`config.mk`:
```
export PLATFORM = asap7
export DESIGN_NAME = windowed_framer
export DESIGN_NICKNAME = d
export VERILOG_FILES = /design/src/rtl/windowed_framer.sv
export SDC_FILE = /design/constraint.sdc
export NUM_CORES = 1
export LEC_CHECK = 0
export BUFFER_PORTS_ARGS = -buffer_cell BUFx4_ASAP7_75t_R
export CAP_MARGIN = 0
export CORE_MARGIN = 1
export CORE_UTILIZATION = 50
export CORNER = TC
export DETAILED_ROUTE_END_ITERATION = 6
export GPL_ROUTABILITY_DRIVEN = 1
export GPL_TIMING_DRIVEN = 0
export PLACE_DENSITY = 0.68
export SETUP_SLACK_MARGIN = 50.0
export SLEW_MARGIN = 5
export SYNTH_ARGS = -nofsm -noshare
export SYNTH_HDL_FRONTEND = slang
export SYNTH_SLANG_ARGS = --single-unit
export TNS_END_PERCENT = 50
```
`constraint.sdc`:
```
# times in ps, capacitances in fF
create_clock -name clk -period 1320 [get_ports clk]
set_input_delay 198 -clock clk [delete_from_list [all_inputs] [get_ports clk]]
set_output_delay 198 -clock clk [all_outputs]
set_load 5 [all_outputs]
```
`src/rtl/windowed_framer.sv`:
```
// windowed_framer
// Keeps the most recent N_POINTS signed samples in a circular buffer. Every HOP
// new samples it launches a frame, so windows can overlap. Each point k is
// multiplied by a programmable unsigned coefficient coef[k]. The product is
// floored by 2^COEF_FRAC and saturated to OUT_W bits. Points are streamed out
// one per cycle under a valid/ready handshake.
//
// Ports:
//   clk, rst                    sole clock, synchronous active-high reset
//   sample_valid, sample_in     one-cycle sample strobe and signed sample
//   coef_we/addr/data           coefficient table write (honoured only when idle)
//   frame_valid/ready           output handshake
//   frame_data                  windowed point, signed OUT_W
//   frame_index, frame_last     point index k, high on k = N_POINTS-1
//   busy                        a frame is being streamed
//   overrun                     sticky: an unread slot of the live frame was overwritten
//   drop_count                  saturating count of frame launches that were lost
module windowed_framer #(
  parameter int N_POINTS  = 16,
  parameter int HOP       = 16,
  parameter int SAMPLE_W  = 12,
  parameter int COEF_W    = 8,
  parameter int COEF_FRAC = 7,
  parameter int OUT_W     = 12
) (
  input  logic                        clk,
  input  logic                        rst,
  input  logic                        sample_valid,
  input  logic [SAMPLE_W-1:0]         sample_in,
  input  logic                        coef_we,
  input  logic [$clog2(N_POINTS)-1:0] coef_addr,
  input  logic [COEF_W-1:0]           coef_data,
  output logic                        frame_valid,
  input  logic                        frame_ready,
  output logic [OUT_W-1:0]            frame_data,
  output logic [$clog2(N_POINTS)-1:0] frame_index,
  output logic                        frame_last,
  output logic                        busy,
  output logic                        overrun,
  output logic [15:0]                 drop_count
);
  localparam int AW = $clog2(N_POINTS);
  localparam int PW = SAMPLE_W + COEF_W + 1;
  localparam int CW = (PW > OUT_W) ? PW : OUT_W;
  localparam logic [AW:0]         HOP_CNT    = (AW+1)'(HOP);
  localparam logic [AW-1:0]       LAST_K     = AW'(N_POINTS - 1);
  localparam logic [COEF_W-1:0]   COEF_UNITY = COEF_W'(1) << COEF_FRAC;
  localparam logic signed [CW-1:0] OUT_MAX   = {{(CW-OUT_W+1){1'b0}}, {(OUT_W-1){1'b1}}};
  localparam logic signed [CW-1:0] OUT_MIN   = {{(CW-OUT_W+1){1'b1}}, {(OUT_W-1){1'b0}}};

  typedef enum logic {IDLE, STREAM} state_t;

  state_t              state_q, state_d;
  logic [AW-1:0]       wptr_q, wptr_d;
  logic [AW:0]         new_cnt_q, new_cnt_d;
  logic                primed_q, primed_d;
  logic                pending_q, pending_d;
  logic [AW-1:0]       start_q, start_d;
  logic [AW:0]         rd_k_q, rd_k_d;
  logic [AW:0]         acc_q, acc_d;
  logic                s1_valid_q, s1_valid_d;
  logic [SAMPLE_W-1:0] s1_sample_q, s1_sample_d;
  logic [COEF_W-1:0]   s1_coef_q, s1_coef_d;
  logic [AW-1:0]       s1_k_q, s1_k_d;
  logic                out_valid_q, out_valid_d;
  logic [OUT_W-1:0]    out_data_q, out_data_d;
  logic [AW-1:0]       out_k_q, out_k_d;
  logic                overrun_q, overrun_d;
  logic [15:0]         drop_q, drop_d;

  logic [SAMPLE_W-1:0] smp_mem_q [N_POINTS];
  logic [COEF_W-1:0]   coef_q [N_POINTS];

  logic                hop, accept, last_accept, launch;
  logic                out_free, s1_free, issue, coef_wr;
  logic [AW-1:0]       rd_addr, slot_k;
  logic [AW:0]         acc_eff;
  logic signed [PW-1:0] s_ext, c_ext, prod, shifted;
  logic signed [CW-1:0] wide;

  always_comb begin
    state_d     = state_q;
    wptr_d      = wptr_q;
    new_cnt_d   = new_cnt_q;
    primed_d    = primed_q;
    pending_d   = pending_q;
    start_d     = start_q;
    rd_k_d      = rd_k_q;
    acc_d       = acc_q;
    s1_valid_d  = s1_valid_q;
    s1_sample_d = s1_sample_q;
    s1_coef_d   = s1_coef_q;
    s1_k_d      = s1_k_q;
    out_valid_d = out_valid_q;
    out_data_d  = out_data_q;
    out_k_d     = out_k_q;
    overrun_d   = overrun_q;
    drop_d      = drop_q;

    hop         = primed_q && (new_cnt_q == HOP_CNT);
    accept      = out_valid_q && frame_ready;
    last_accept = accept && (out_k_q == LAST_K);
    // A pending launch left over from the previous frame is served from IDLE
    launch      = (state_q == IDLE) && (hop || pending_q);
    out_free    = !out_valid_q || frame_ready;
    s1_free     = !s1_valid_q || out_free;
    issue       = (state_q == STREAM) && !rd_k_q[AW] && s1_free;
    coef_wr     = coef_we && (state_q == IDLE);
    rd_addr     = start_q + rd_k_q[AW-1:0];
    slot_k      = wptr_q - start_q;
    acc_eff     = acc_q + {{AW{1'b0}}, accept};

    if (sample_valid) begin
      wptr_d = wptr_q + 1'b1;
      if (wptr_q == LAST_K) primed_d = 1'b1;
    end

    // Before priming the counter parks at HOP; once primed, reaching HOP is a hop event
    if (hop) new_cnt_d = {{AW{1'b0}}, sample_valid};
    else if (sample_valid && (new_cnt_q != HOP_CNT)) new_cnt_d = new_cnt_q + 1'b1;

    // A write on the launch edge lands in the oldest slot of the new window,
    // which has not been read yet, so it is reported like any other overwrite
    if (sample_valid && (launch || ((state_q == STREAM) && ({1'b0, slot_k} >= acc_eff))))
      overrun_d = 1'b1;

    case (state_q)
      IDLE: begin
        if (launch) begin
          state_d   = STREAM;
          start_d   = wptr_q;
          rd_k_d    = '0;
          acc_d     = '0;
          pending_d = pending_q && hop;
        end
      end
      STREAM: begin
        if (hop) begin
          if (pending_q) drop_d = (drop_q == 16'hFFFF) ? drop_q : drop_q + 16'd1;
          else pending_d = 1'b1;
        end
        if (issue) rd_k_d = rd_k_q + 1'b1;
        if (accept) acc_d = acc_q + 1'b1;
        if (last_accept) state_d = IDLE;
      end
      default: state_d = IDLE;
    endcase

    // Stage 1: buffer and coefficient read
    if (s1_free) begin
      s1_valid_d = issue;
      if (issue) begin
        s1_sample_d = smp_mem_q[rd_addr];
        s1_coef_d   = coef_q[rd_k_q[AW-1:0]];
        s1_k_d      = rd_k_q[AW-1:0];
      end
    end

    // Stage 2: multiply, floor shift, saturate
    s_ext   = PW'(signed'(s1_sample_q));
    c_ext   = {{(PW-COEF_W){1'b0}}, s1_coef_q};
    prod    = s_ext * c_ext;
    shifted = prod >>> COEF_FRAC;
    wide    = CW'(shifted);
    if (out_free) begin
      out_valid_d = s1_valid_q;
      if (s1_valid_q) begin
        out_k_d = s1_k_q;
        if (wide > OUT_MAX) out_data_d = OUT_W'(OUT_MAX);
        else if (wide < OUT_MIN) out_data_d = OUT_W'(OUT_MIN);
        else out_data_d = OUT_W'(wide);
      end
    end
  end

  always_ff @(posedge clk) begin
    if (rst) begin
      state_q     <= IDLE;
      wptr_q      <= '0;
      new_cnt_q   <= '0;
      primed_q    <= 1'b0;
      pending_q   <= 1'b0;
      start_q     <= '0;
      rd_k_q      <= '0;
      acc_q       <= '0;
      s1_valid_q  <= 1'b0;
      s1_sample_q <= '0;
      s1_coef_q   <= '0;
      s1_k_q      <= '0;
      out_valid_q <= 1'b0;
      out_data_q  <= '0;
      out_k_q     <= '0;
      overrun_q   <= 1'b0;
      drop_q      <= '0;
      for (int i = 0; i < N_POINTS; i++) coef_q[i] <= COEF_UNITY;
    end else begin
      state_q     <= state_d;
      wptr_q      <= wptr_d;
      new_cnt_q   <= new_cnt_d;
      primed_q    <= primed_d;
      pending_q   <= pending_d;
      start_q     <= start_d;
      rd_k_q      <= rd_k_d;
      acc_q       <= acc_d;
      s1_valid_q  <= s1_valid_d;
      s1_sample_q <= s1_sample_d;
      s1_coef_q   <= s1_coef_d;
      s1_k_q      <= s1_k_d;
      out_valid_q <= out_valid_d;
      out_data_q  <= out_data_d;
      out_k_q     <= out_k_d;
      overrun_q   <= overrun_d;
      drop_q      <= drop_d;
      if (coef_wr) coef_q[coef_addr] <= coef_data;
    end
  end

  // Sample storage needs no reset: priming guarantees every slot is rewritten before use
  always_ff @(posedge clk) begin
    if (sample_valid) smp_mem_q[wptr_q] <= sample_in;
  end

  assign frame_valid = out_valid_q;
  assign frame_data  = out_data_q;
  assign frame_index = out_k_q;
  assign frame_last  = out_valid_q && (out_k_q == LAST_K);
  assign busy        = (state_q != IDLE);
  assign overrun     = overrun_q;
  assign drop_count  = drop_q;
endmodule

```
Yosys cells after proc, flatten, opt, wreduce, memory -nomap -nowiden:

Memory sizes are Yosys's and may differ from the RTL's. A register that Yosys moved wholly into a read port is not among the register bits.
Index checks and enable logic that the tools add are counted.

* bits in registers: 65
* bits in writable memories: 320
* bits of input ports: 29
* output and inout bits: 36
* logic and storage cells: 96
* memories kept: 2

* add/sub/neg operators: 8
* multipliers: 1
* order comparisons: 3
* equal/unequal tests: 9
* multiplexer cells: 25
* bitwise logic cells: 2
* reduce and logical (&&, ||, !) cells: 30

Memories
* smp_mem_q: words 16, width 12, read ports 1, clocked after memory_dff 1, write ports 1, RTL line 71 `logic [SAMPLE_W-1:0] smp_mem_q [N_POINTS];`
* coef_q: words 16, width 8, read ports 1, clocked after memory_dff 1, write ports 16, RTL line 72 `logic [COEF_W-1:0] coef_q [N_POINTS];`

Operators by type and width (count)
* $mux W12: 2
* $mul A12 B9 Y21: 1
* $pmux W5 S2: 2
* $add A16 B1 Y16 const B: 1
* $eq A16 B16 Y1 const B: 1
* $add A5 B1 Y5 const B: 3
* $mux W5: 3
* $gt A14 B12 Y1 const B: 1
* $lt A14 B12 Y1 const B: 1
* $mux W1: 14
* $reduce_and A2 Y1: 7
* $logic_and A1 B1 Y1: 12
* $eq A4 B4 Y1 const B: 2
* $mux W8: 1
* $reduce_or A8 Y1: 1
* $ne A2 B1 Y1 const B: 3
* $add A5 B1 Y5: 1
* $eq A5 B5 Y1 const B: 1
* $ge A4 B5 Y1: 1
* $ne A5 B5 Y1 const B: 1
* $add A4 B1 Y4 const B: 1
* $add A4 B4 Y4: 1
* $logic_or A1 B1 Y1: 4
* $mux W4: 1
* other kinds (8): 12

Logic depth before layout (Yosys ltp):

Gate-level depths: netlist of run 1.

* depth after elaboration: 7
* depth in mapped cells: 22
* mapped depth without buffers: 19

Worst setup path before layout of run 1:

Ideal clock, no wire load.

* path kind: register to register
* start point: register s1_coef_q[5], read port of coef_q
* end point: register out_data_q[1], in the netlist frame_data[1]
* setup time: 8.5 ps
* arrival time: 744.1 ps
* data required time: 1311.5 ps
* path slack: 567.4 ps
* cell stages (with the launch flop): 22
* path buffers: 3
* period minus slack after synthesis: 752.6 ps
* path through: DFFHQNx1 > BUFx2 > BUFx2 > OR2x2 > FAx1 > FAx1 > INVx1 > FAx1 > INVx1 > FAx1 > OR2x2 > MAJx2 > OA21x2 > OA21x2 > MAJx2 > MAJx2 > OA21x2 > XNOR2x1 > AO32x2 > BUFx12f > NAND2x2 > AOI221x1

* word-level cells in the longest chain between the ends: 4
* elaborated cells on any way between the ends: 5
* classes of those cells: 1 x mul; 2 x order compare; 2 x mux

RTL lines
* from (decl): RTL line 63 `logic [COEF_W-1:0] s1_coef_q, s1_coef_d;`
* $mul A12 B9 Y21 (*): RTL line 162 `prod = s_ext * c_ext;`
* $lt A14 B12 Y1: RTL line 170 `else if (wide < OUT_MIN) out_data_d = OUT_W'(OUT_MIN);`
* $mux W12: RTL line 170
* $mux W12 (*): RTL line 169 `if (wide > OUT_MAX) out_data_d = OUT_W'(OUT_MAX);`
* to (signal assigned): RTL line 210 `out_data_q <= out_data_d;`
* to (decl): RTL line 66 `logic [OUT_W-1:0] out_data_q, out_data_d;`

Mark *: on every way between the ends. The rest lies on a longest branch, timed or not.
A chain may end at the register's enable or synchronous reset.

Final worst setup path of run 1:

* start point: register s1_coef_q[5], read port of coef_q
* end point: register out_data_q[3], in the netlist frame_data[3]

The elaborated chain is that of the path after synthesis.

==> out/qor.yml, run 1 <==
ctsResizeCount: 0
power_density_nw_per_um2: 2348
crit_type: "flip-flop to flip-flop"
via_per_inst: 7.776
period_needed_ps: 825.3
drc: 0
min_path_type: "flip-flop to flip-flop"
synth_seq_area_share_pct: 35.50
cts_buffer_depth: 3
dp_slack_ps: 503.5
yosys.area_share.adder_pct: 4.899
r2r_start: "s1_coef_q[5]$_SDFFE_PP0P_"
startpoint_type: "flip-flop"
dp_hpwl_um: 5878
io_buffers: 62
cts-buffers-inserted: 24
r2r-end: "frame_data[3]$_SDFFE_PP0P_"
postCtsSetupRepairBufs: 0
area_delta_synth_final_pct: 7.691
ys_types: 44
wl_um: 7781
critPathTopFamily: "adder cells"
grt_usage_pct: 11.97
drive_above_1_share_pct: 35.21
rsz0062_at_grt: "false"
wl_m3_um: 3924
worstPathArrival_ps: 914
dr.pass1.iters: 4
grt_pass1_vias: 21360
dr_total_vias: 23560
cts.sinks: 405
cts-root-buf: "BUFx8"
start_util_pct: 50.36
syn_avg_cell_area_um2: 0.1238
cp-end-kind: "flip-flop"
drt_iter0_markers: 565
place.gp.congestion: 0.6613
stdcell_area_um2: 358.3
slowest_stage: "FAx1"
hold_start: "primed_q$_SDFFE_PP0P_"
hold_ws_ps: 57.64
dp.cells: 2987
yosys_warnings: 1
fp.dieW_um: 27.80
synth_top_area_share_pct: 35.50
status: "finished, final reports clean"
cts_tree: "built"
leakage_nw: 368.5
clkTransAtPathRegs_ps: 17
fmax_mhz: 1212
slew_violations: 0
hold_viol: 0
ant_nets: 0
wl_m4_um: 737
p_total_mw: 0.8414
slew_headroom_pct: 50.04
wl_per_cell_um: 2.568
grt-ovfl-total: 0
drv_cap: 0
hold_end: "primed_q$_SDFFE_PP0P_"
fin_setup_tns_ps: 0
period_share_pct: 62.52
clock_latency_ps: 101
dieArea_um2: 772.6
fp.dieH_um: 27.80
layout_setup_ws_ps: 494.7
synth_comb_area_leader: "compound AO/OA/AOI/OAI gates"
hold_depth: 1
yosysTopAreaCell: "DFFHQNx1"
fin_cells: 3030
tightest_slew_ps: 159.9
fin_skew_ps: 11.34
synth_compound_area_share_pct: 25.27
diodes: 0
ys.flop_type: "DFFHQNx1"
irDropWorstVdd_mv: 1.332
cp.required_ps: 1408
hold_buffers: 0
grt_pass1_wl_um: 11750
ys_seq_elements: 405
synth-xor-area-share_pct: 3.436
worst_r2r_path_depth: 21
cp_max_fo: 10
synth_area_leaders: "DFFHQNx1 35%, OA21x2 7.4%, NAND2x1 6.4%"
utilization_pct: 54.23
critPathBufInv: 5
synth_common_cells: "405 x DFFHQNx1, 321 x INVx1, 242 x NAND2x1"
ys_async_sr_fraction_pct: 0
io_pins: 65
worstPathCellList: "BUFx2 -> BUFx2 -> OR2x2 -> FAx1 -> FAx1 -> INVx1 -> FAx1 -> INVx1 -> FAx1 -> OR2x2 -> MAJx2 -> OA21x2 -> OA21x2 -> MAJx2 -> MAJx2 -> OA21x2 -> XNOR2x1 -> AOI21x1 -> OA21x2 -> BUFx2 -> AOI221x1"
post-synth-top-count-cell: "DFFHQNx1"
synth_area_um2: 332.7
synth-simple-area-share_pct: 21.92
htreeDepth: 1
fill_cells: 3456
fin_nets: 2871
syn-num-nets: 2783
crit_path_max_incr_delay_ps: 104
syn_inst: 2687
finalSetupViolCount: 0
grt_max_degree: 24
place_area_um2: 346.0
coreArea_um2: 660.7
r2r_slack_ps: 495
wl_m2_um: 2893
row_count: 95
how the worst max path moves through the flow:
stage | from | slack, ps | cells after the start | to
floorplan | s1_coef_q[5]$_SDFFE_PP0P_ | 567 | 21 | frame_data[1]$_SDFFE_PP0P_
global placement | s1_coef_q[5]$_SDFFE_PP0P_ | 519 | 21 | frame_data[7]$_SDFFE_PP0P_
detailed placement | s1_coef_q[5]$_SDFFE_PP0P_ | 504 | 21 | frame_data[6]$_SDFFE_PP0P_
CTS | s1_coef_q[5]$_SDFFE_PP0P_ | 496 | 21 | frame_data[3]$_SDFFE_PP0P_
global route | s1_coef_q[5]$_SDFFE_PP0P_ | 454 | 21 | frame_data[10]$_SDFFE_PP0P_
finish | s1_coef_q[5]$_SDFFE_PP0P_ | 495 | 21 | frame_data[3]$_SDFFE_PP0P_
routing by layer:
layer  track usage [%]  vias up  share of wire, %
M7             0.08714        -             0.077
M6                   0        2                 0
M5               2.259        2               2.8
M4               1.685      151               9.5
M3               25.39     1346                50
M2               28.54    13160                37
M1                   -     8897                 -
area by class of cell:
class                   instances  area [um^2]  area share [%]
plain buffers                 212        15.82           4.415
clock buffers                  39        10.92           3.048
clock inverters                 4        1.400          0.3907
inverters                     321        14.04           3.919
multi-input cells            1749        184.7           51.56
flip-flops and latches        405        118.1           32.96
well taps                     238        6.940           1.937
repair buffers                 62        6.328           1.766
sequential cells by signal (all words and copies together), names as in the netlist, 5 cells and up:
register,flops
coef_q,128
drop_count,16
rd_k_q,5
acc_q,5
s1_sample_q,12
s1_coef_q,8
frame_data,12
smp_mem_q,192
new_cnt_q,5
kinds of logic after synthesis:
kind of cell,Yosys count
DFF,405
xor gates and xnor gates,71
buffers and inverters,533
and+or+nand+nor,811
adders and majority gates,87
AOI/OAI and AO/OA,780
placed cells by master, fill, tap and decap left out, drive strengths merged, types with 7 or more instances in the layout:
cell type | netlist | final
AND2 | 94 | 94
AND3 | 78 | 78
AO21 | 215 | 215
AOI21 | 13 | 13
AOI211 | 21 | 21
AOI221 | 11 | 11
BUF | 212 | 313
DFFHQN | 405 | 405
FA | 67 | 67
INV | 321 | 321
MAJ | 20 | 20
NAND2 | 250 | 250
NAND3 | 10 | 10
NOR2 | 180 | 180
OA21 | 241 | 241
OA211 | 170 | 170
OAI21 | 93 | 93
OR2 | 56 | 56
OR3 | 105 | 105
OR4 | 20 | 20
OR5 | 7 | 7
XNOR2 | 53 | 53
XOR2 | 18 | 18
power breakdown:
| group | switching, mW | internal [mW] |
|---|---|---|
| registers | 0.0192 | 0.405 |
| clock network | 0.138 | 0.178 |
| logic | 0.0445 | 0.0560 |
| total | 0.202 | 0.639 |
(Power assumes the default switching activity.)
==> run 2: changes to the inputs <==
--- a/config.mk
+++ b/config.mk
@@ -13,7 +13,7 @@
 export DETAILED_ROUTE_END_ITERATION = 6
 export GPL_ROUTABILITY_DRIVEN = 1
 export GPL_TIMING_DRIVEN = 0
-export PLACE_DENSITY = 0.68
+export PLACE_DENSITY = 0.71
 export SETUP_SLACK_MARGIN = 50.0
 export SLEW_MARGIN = 5
 export SYNTH_ARGS = -nofsm -noshare
==> constraint.sdc (replaced) <==
# times in ps, capacitances in fF
create_clock -name clk -period 668 [get_ports clk]
set_input_delay 100.2 -clock clk [delete_from_list [all_inputs] [get_ports clk]]
set_output_delay 100.2 -clock clk [all_outputs]
set_load 5 [all_outputs]
==> run 2 against run 1 <==
The flow now finishes with violations (setup timing). Non-clock buffer count rose by 67. Power up 93%. Combinational power up 96%. Critical endpoint is now frame_data[10]$_SDFFE_PP0P_. Final cell count is 2.2% higher.
==> out/qor.yml, run 2 (same netlist as run 1, synthesis figures left out) <==
status: "complete, but fails checks"  # was finished, final reports clean
violations: "setup timing"
layout_setup_ws_ps: -44.57  # was 494.7 ps
fin_nets: 2938  # was 2871
via_per_inst: 7.717  # was 7.776
dp.cells: 2987  # unchanged
path_common_cell: "FAx1"
min_path_type: "input pin to flip-flop"  # was flip-flop to flip-flop
tightest_slew_ps: 190.5  # was 159.9 ps
final_cell_mix: "404 x DFFHQNx1, 320 x INVx1, 241 x OA21x2, 241 x NAND2x1, 215 x AO21x1"  # was 405 x DFFHQNx1, 321 x INVx1, 242 x NAND2x1
row_count: 95  # unchanged
regMostFlops: "smp_mem_q"  # unchanged
start_util_pct: 50.36  # unchanged
wl_m3_um: 4004  # was 3924 um
dr_total_vias: 23910  # was 23560
io_buffers: 62  # unchanged
fp.dieH_um: 27.80  # unchanged
cts.sinks: 405  # unchanged
slew_headroom_pct: 40.48  # was 50.04%
cts-buffers-inserted: 24  # unchanged
grt_max_degree: 25  # was 24
largest_reg_flops: 192  # unchanged
finalSetupViolCount: 11  # was 0
grt_usage_pct: 12.06  # was 11.97%
wl_m2_um: 2854  # was 2893 um
drt_iter0_markers: 560  # was 565
wl_um: 7832  # was 7781 um
cp-end-kind: "flip-flop"  # unchanged
multi_input_area_um2: 185.2  # was 184.7 um^2
startpoint_type: "flip-flop"  # unchanged
slew_violations: 0  # unchanged
power_density_nw_per_um2: 4434  # was 2348 nW/um^2
htreeDepth: 1  # unchanged
wl_m4_um: 817  # was 737 um
hold_buffers: 0  # unchanged
grt-ovfl-total: 0  # unchanged
io_pins: 65  # unchanged
drive_above_1_share_pct: 37.03  # was 35.21%
cts_tree: "built"  # unchanged
clock_latency_ps: 101  # about the same
period_share_pct: 106.7  # was 62.52%
period_needed_ps: 712.6  # was 825.3 ps
final_common_cell: "DFFHQNx1"  # unchanged
worstPathCellList: "BUFx3 -> BUFx3 -> XNOR2x2 -> XOR2x2 -> AND2x4 -> FAx1 -> INVx1 -> FAx1 -> INVx1 -> FAx1 -> XOR2x2 -> NAND2x1 -> OA21x2 -> MAJx2 -> MAJx2 -> OA21x2 -> XNOR2x1 -> AO32x2 -> BUFx6f -> OAI21x1 -> AOI221x1"  # was BUFx2 -> BUFx2 -> OR2x2 -> FAx1 -> FAx1 -> INVx1 -> FAx1 -> INVx1 -> FAx1 -> OR2x2 -> MAJx2 -> OA21x2 -> OA21x2 -> MAJx2 -> MAJx2 -> OA21x2 -> XNOR2x1 -> AOI21x1 -> OA21x2 -> BUFx2 -> AOI221x1
crit_path_max_incr_delay_ps: 68  # was 104 ps
grt_pass1_wl_um: 11830  # was 11750 um
cts-root-buf: "BUFx8"  # unchanged
worstPathArrival_ps: 788  # was 914 ps
coreArea_um2: 660.7  # unchanged
dr.pass1.iters: 4  # unchanged
fin_cells: 3098  # was 3030
p_total_mw: 1.621  # was 0.8414 mW
leakage_nw: 389.1  # was 368.5 nW
dieArea_um2: 772.6  # unchanged
area_delta_synth_final_pct: 9.895  # was 7.691%
fp.dieW_um: 27.80  # unchanged
fmax_mhz: 1403  # was 1212 MHz
place.gp.congestion: 0.6346  # was 0.6613
ant_nets: 0  # unchanged
crit_type: "flip-flop to flip-flop"  # unchanged
rsz0062_at_grt: "true"  # was false
fill_cells: 3408  # was 3456
critPathTopFamily: "adder cells"  # unchanged
cp_max_fo: 5  # was 10
cts_buffer_depth: 3  # unchanged
seq_area_um2: 118.1  # about the same
critPathBufInv: 5  # unchanged
irDropWorstVdd_mv: 2.721  # was 1.332 mV
grt_pass1_vias: 21730  # was 21360
dp_hpwl_um: 5814  # was 5878 um
clkTransAtPathRegs_ps: 18  # was 17 ps
fin_skew_ps: 12.22  # was 11.34 ps
slowest_stage: "FAx1"  # unchanged
hold_viol: 0  # unchanged
wl_per_cell_um: 2.528  # was 2.568 um
cp.required_ps: 744  # was 1408 ps
drc: 0  # unchanged
drv_cap: 0  # unchanged
diodes: 0  # unchanged
-- run 2: changes by cell type in the layout (fill, tap and decap cells not counted), moves of 2 or more --
cell	before	now
BUFx3	4	76
BUFx2	206	178
BUFx6f	1	16
NOR2x1	180	175
NOR2x2	0	5
BUFx12f	1	5
BUFx4f	6	10
BUFx24	5	2
CKINVDCx5p33	2	0
INVx5	0	2
-- run 2: layout make-up --
type | instances | share of cell area (%)
tap | 238 | 1.898
sequential | 405 | 32.30
clock buffer | 38 | 2.692
inverter | 321 | 3.844
multi-input combinational | 1749 | 50.64
buffer | 212 | 4.805
timing repair buffer | 129 | 3.453
clock inverter | 6 | 0.3629
-- run 2: worst register-to-register path, delay by kind of cell, from the launching register on --
kind	cells	stage delay [ps]
AOI/OAI and AO/OA	5	127
xor gates and xnor gates	4	147
adders and majority gates	5	202
buffers and inverters	5	108
DFF	1	51
and+or+nand+nor	2	55
-- run 2: worst paths after layout --
| path | slack [ps] | end | startpoint | cells past startpoint |
|---|---|---|---|---|
| worst max-delay path | -45 | frame_data[10]$_SDFFE_PP0P_ | s1_coef_q[0]$_SDFFE_PP0P_ | 21 |
| worst min register to register | 58 | primed_q$_SDFFE_PP0P_ | primed_q$_SDFFE_PP0P_ | 1 |
| worst max register to register | -45 | frame_data[10]$_SDFFE_PP0P_ | s1_coef_q[0]$_SDFFE_PP0P_ | 21 |
| worst min-delay path | 36 | smp_mem_q[2][5]$_DFFE_PP_ | sample_in[5] | 2 |
-- run 2: power breakdown --
group | total [mW] | leakage, nW | internal [mW] | switching, mW
Sequential | 0.839 | 89.2 | 0.802 | 0.0373
Clock | 0.584 | 16.2 | 0.315 | 0.269
Combinational | 0.198 | 284 | 0.111 | 0.0872
-- run 2: metrics by stage --
| stage | setup slack (ps) | utilization (%) | instance area [um^2] | TNS, ps | hold WS [ps] |
|---|---|---|---|---|---|
| floorplan | -60.93 | - | 333.2 | -632.4 | 51.94 |
| global placement | -106.5 | 52.43 | 346.4 | -1194 | 57.87 |
| detailed placement | -116.0 | 52.43 | 346.4 | -1284 | 57.98 |
| CTS | -45.91 | 55.05 | 363.7 | -466.4 | 31.71 |
| global route | -69.32 | 55.34 | 365.6 | -747.6 | 29.64 |
| finish | -44.57 | 55.34 | 365.6 | -460.2 | 35.53 |
-- run 2: routing by layer --
metal  vias up  part of all wire (%)  track usage [%]
M3        1472                    51            26.17
M4         137                    10            2.006
M2       13260                    36            28.49
M6           0                     0                0
M7           -                     0                0
M5           0                   2.0            1.520
M1        9034                     -                -
-- run 2: what timing repair did --
item / in CTS / in global routing
setup buffers: 52 / 14
pin swaps: 55 / 45
cloned: 1 / 0
endpoints found under the setup margin: 24 / 24
resized for setup: 34 / 19
==> run 3: changes to the inputs <==
--- a/config.mk
+++ b/config.mk
@@ -8,12 +8,11 @@
 export BUFFER_PORTS_ARGS = -buffer_cell BUFx4_ASAP7_75t_R
 export CAP_MARGIN = 0
 export CORE_MARGIN = 1
-export CORE_UTILIZATION = 50
+export CORE_UTILIZATION = 40
 export CORNER = TC
 export DETAILED_ROUTE_END_ITERATION = 6
 export GPL_ROUTABILITY_DRIVEN = 1
 export GPL_TIMING_DRIVEN = 0
-export PLACE_DENSITY = 0.71
 export SETUP_SLACK_MARGIN = 50.0
 export SLEW_MARGIN = 5
 export SYNTH_ARGS = -nofsm -noshare
==> constraint.sdc (replaced) <==
# times in ps, capacitances in fF
create_clock -name clk -period 680 [get_ports clk]
set_input_delay 102 -clock clk [delete_from_list [all_inputs] [get_ports clk]]
set_output_delay 102 -clock clk [all_outputs]
set_load 5 [all_outputs]
==> run 3 against run 2 <==
Global-route usage fell by 1.9 points. Die area rose by 23%. The run still ends with setup timing unresolved. First-iteration DRC count fell by 14%. Critical endpoint unchanged. Setup slack improved by 21 ps. Power rose by 0.43%. Sequential share of layout area fell by 0.059 points.
==> out/qor.yml, run 3 (same netlist as run 1, synthesis figures left out) <==
period_needed_ps: 703.2  # was 712.6 ps
layout_setup_ws_ps: -23.16  # was -44.57 ps
dp.cells: 3015  # was 2987
wl_m4_um: 689  # was 817 um
htreeDepth: 1  # unchanged
drt_iter0_markers: 479  # was 560
start_util_pct: 40.39  # was 50.36%
dp_hpwl_um: 6158  # was 5814 um
row_count: 106  # was 95
final_common_cell: "DFFHQNx1"  # unchanged
grt_pass1_wl_um: 12310  # was 11830 um
place.gp.congestion: 0.6168  # was 0.6346
fin_nets: 2927  # was 2938
dieArea_um2: 951.1  # was 772.6 um^2
worstPathArrival_ps: 787  # was 788 ps
grt_pass1_vias: 21630  # was 21730
status: "complete, but fails checks"  # unchanged
ant_nets: 0  # unchanged
io_pins: 65  # unchanged
wl_m3_um: 4189  # was 4004 um
fin_setup_tns_ps: -223.7  # was -460.2 ps
wl_per_cell_um: 2.665  # was 2.528 um
fmax_mhz: 1422  # was 1403 MHz
dr_total_vias: 23980  # was 23910
power_density_nw_per_um2: 4445  # was 4434 nW/um^2
clock_latency_ps: 102  # was 101 ps
via_per_inst: 7.694  # was 7.717
cts-root-buf: "BUFx8"  # unchanged
crit_type: "flip-flop to flip-flop"  # unchanged
cts_buffer_depth: 3  # unchanged
drv_cap: 0  # unchanged
fin_skew_ps: 12.55  # was 12.22 ps
diodes: 0  # unchanged
wl_m2_um: 3205  # was 2854 um
place_area_um2: 347.2  # was 346.4 um^2
hold_viol: 0  # unchanged
leakage_nw: 388.2  # was 389.1 nW
tightest_slew_ps: 175.8  # was 190.5 ps
rsz0062_at_grt: "true"  # unchanged
cp.required_ps: 763  # was 744 ps
cts_tree: "built"  # unchanged
cts.sinks: 405  # unchanged
fp.dieW_um: 30.84  # was 27.80 um
irDropWorstVdd_mv: 2.100  # was 2.721 mV
violations: "setup timing"  # unchanged
final_cell_mix: "404 x DFFHQNx1, 320 x INVx1, 241 x OA21x2, 241 x NAND2x1, 214 x AO21x1"  # was 404 x DFFHQNx1, 320 x INVx1, 241 x OA21x2, 241 x NAND2x1, 215 x AO21x1
startpoint_type: "flip-flop"  # unchanged
io_buffers: 62  # unchanged
drc: 0  # unchanged
grt_max_degree: 23  # was 25
period_share_pct: 103.4  # was 106.7%
dp_slack_ps: -100.4  # was -116.0 ps
area_delta_synth_final_pct: 10.10  # was 9.895%
fp.dieH_um: 30.84  # was 27.80 um
cts-buffers-inserted: 26  # was 24
wl_um: 8308  # was 7832 um
grt-ovfl-total: 0  # unchanged
cp_max_fo: 6  # was 5
finalSetupViolCount: 11  # unchanged
coreArea_um2: 823.7  # was 660.7 um^2
slew_headroom_pct: 45.05  # was 40.48%
hold_buffers: 0  # unchanged
slew_violations: 0  # unchanged
dr.pass1.iters: 4  # unchanged
cp-end-kind: "flip-flop"  # unchanged
min_path_type: "input pin to flip-flop"  # unchanged
regMostFlops: "smp_mem_q"  # unchanged
clkTransAtPathRegs_ps: 20  # was 18 ps
fin_cells: 3117  # was 3098
grt_usage_pct: 10.15  # was 12.06%
largest_reg_flops: 192  # unchanged
drive_above_1_share_pct: 36.90  # was 37.03%
stdcell_area_um2: 366.3  # was 365.6 um^2
-- run 3: cell count changes in the layout (fill, tap and decap cells not counted), sizes merged --
cell | before | now
BUF | 379 | 365
INV | 324 | 329
-- run 3: routing by layer --
metal	vias up	global-route usage (%)
M1	9013	-
M2	13580	24.04
M3	1252	21.74
M4	140	1.473
M5	2	1.737
M6	0	0
M7	-	0
-- run 3: critical path, stage by stage (launching register included) --
cell,delay [ps]
DFFHQNx1,55
BUFx6f,22
BUFx3,26
XNOR2x1,33
OR2x2,28
XNOR2x2,36
FAx1,40
INVx1,20
FAx1,43
INVx1,18
FAx1,62
XOR2x2,48
NAND2x1,27
OA21x2,30
MAJx2,25
MAJx2,22
OA21x2,23
XNOR2x1,24
AO32x2,43
BUFx6f,28
OAI21x1,14
AOI221x1,16
-- run 3: path summary, 6_finish.rpt --
kind	startpoint	to	slack, ps	depth (start not counted)
setup / recovery	s1_coef_q[3]$_SDFFE_PP0P_	frame_data[10]$_SDFFE_PP0P_	-23	21
hold / removal	sample_in[8]	smp_mem_q[2][8]$_DFFE_PP_	36	2
setup reg to reg	s1_coef_q[3]$_SDFFE_PP0P_	frame_data[10]$_SDFFE_PP0P_	-23	21
hold reg to reg	primed_q$_SDFFE_PP0P_	primed_q$_SDFFE_PP0P_	58	1
-- run 3: per-stage QoR --
step                      utilization [%]  hold WS [ps]  power [mW]
after floorplan                         -         51.94       1.006
after detailed placement            42.15         57.48       1.042
final                               44.47         36.30       1.628
after global placement              42.15         56.70       1.041
after CTS                           44.21         33.58       1.632
after global routing                44.47         31.42       1.662
-- run 3: layout make-up --
type | instances | area (um^2)
fill | 4092 | 457.4
timing repair buffer | 116 | 11.39
inverter | 321 | 14.06
multi-input combinational | 1749 | 185.2
clock buffer | 37 | 10.25
buffer | 212 | 17.74
tap | 266 | 7.757
sequential | 405 | 118.1
clock inverter | 11 | 1.764
-- run 3: where the power goes --
group	leakage (nW)	internal, mW	switching, mW	total, mW
Clock	17.4	0.327	0.281	0.608
Combinational	282	0.109	0.0870	0.196
Sequential	89.2	0.787	0.0369	0.824
Total	388	1.22	0.405	1.63
-- run 3: timing repair --
action | 4_1_cts | 5_1_grt
resized for setup | 34 | 21
hold endpoints to repair | 0 | 0
setup buffers | 38 | 14
cloned | 2 | 0
pin swaps | 47 | 39
endpoints found under the setup margin | 14 | 24
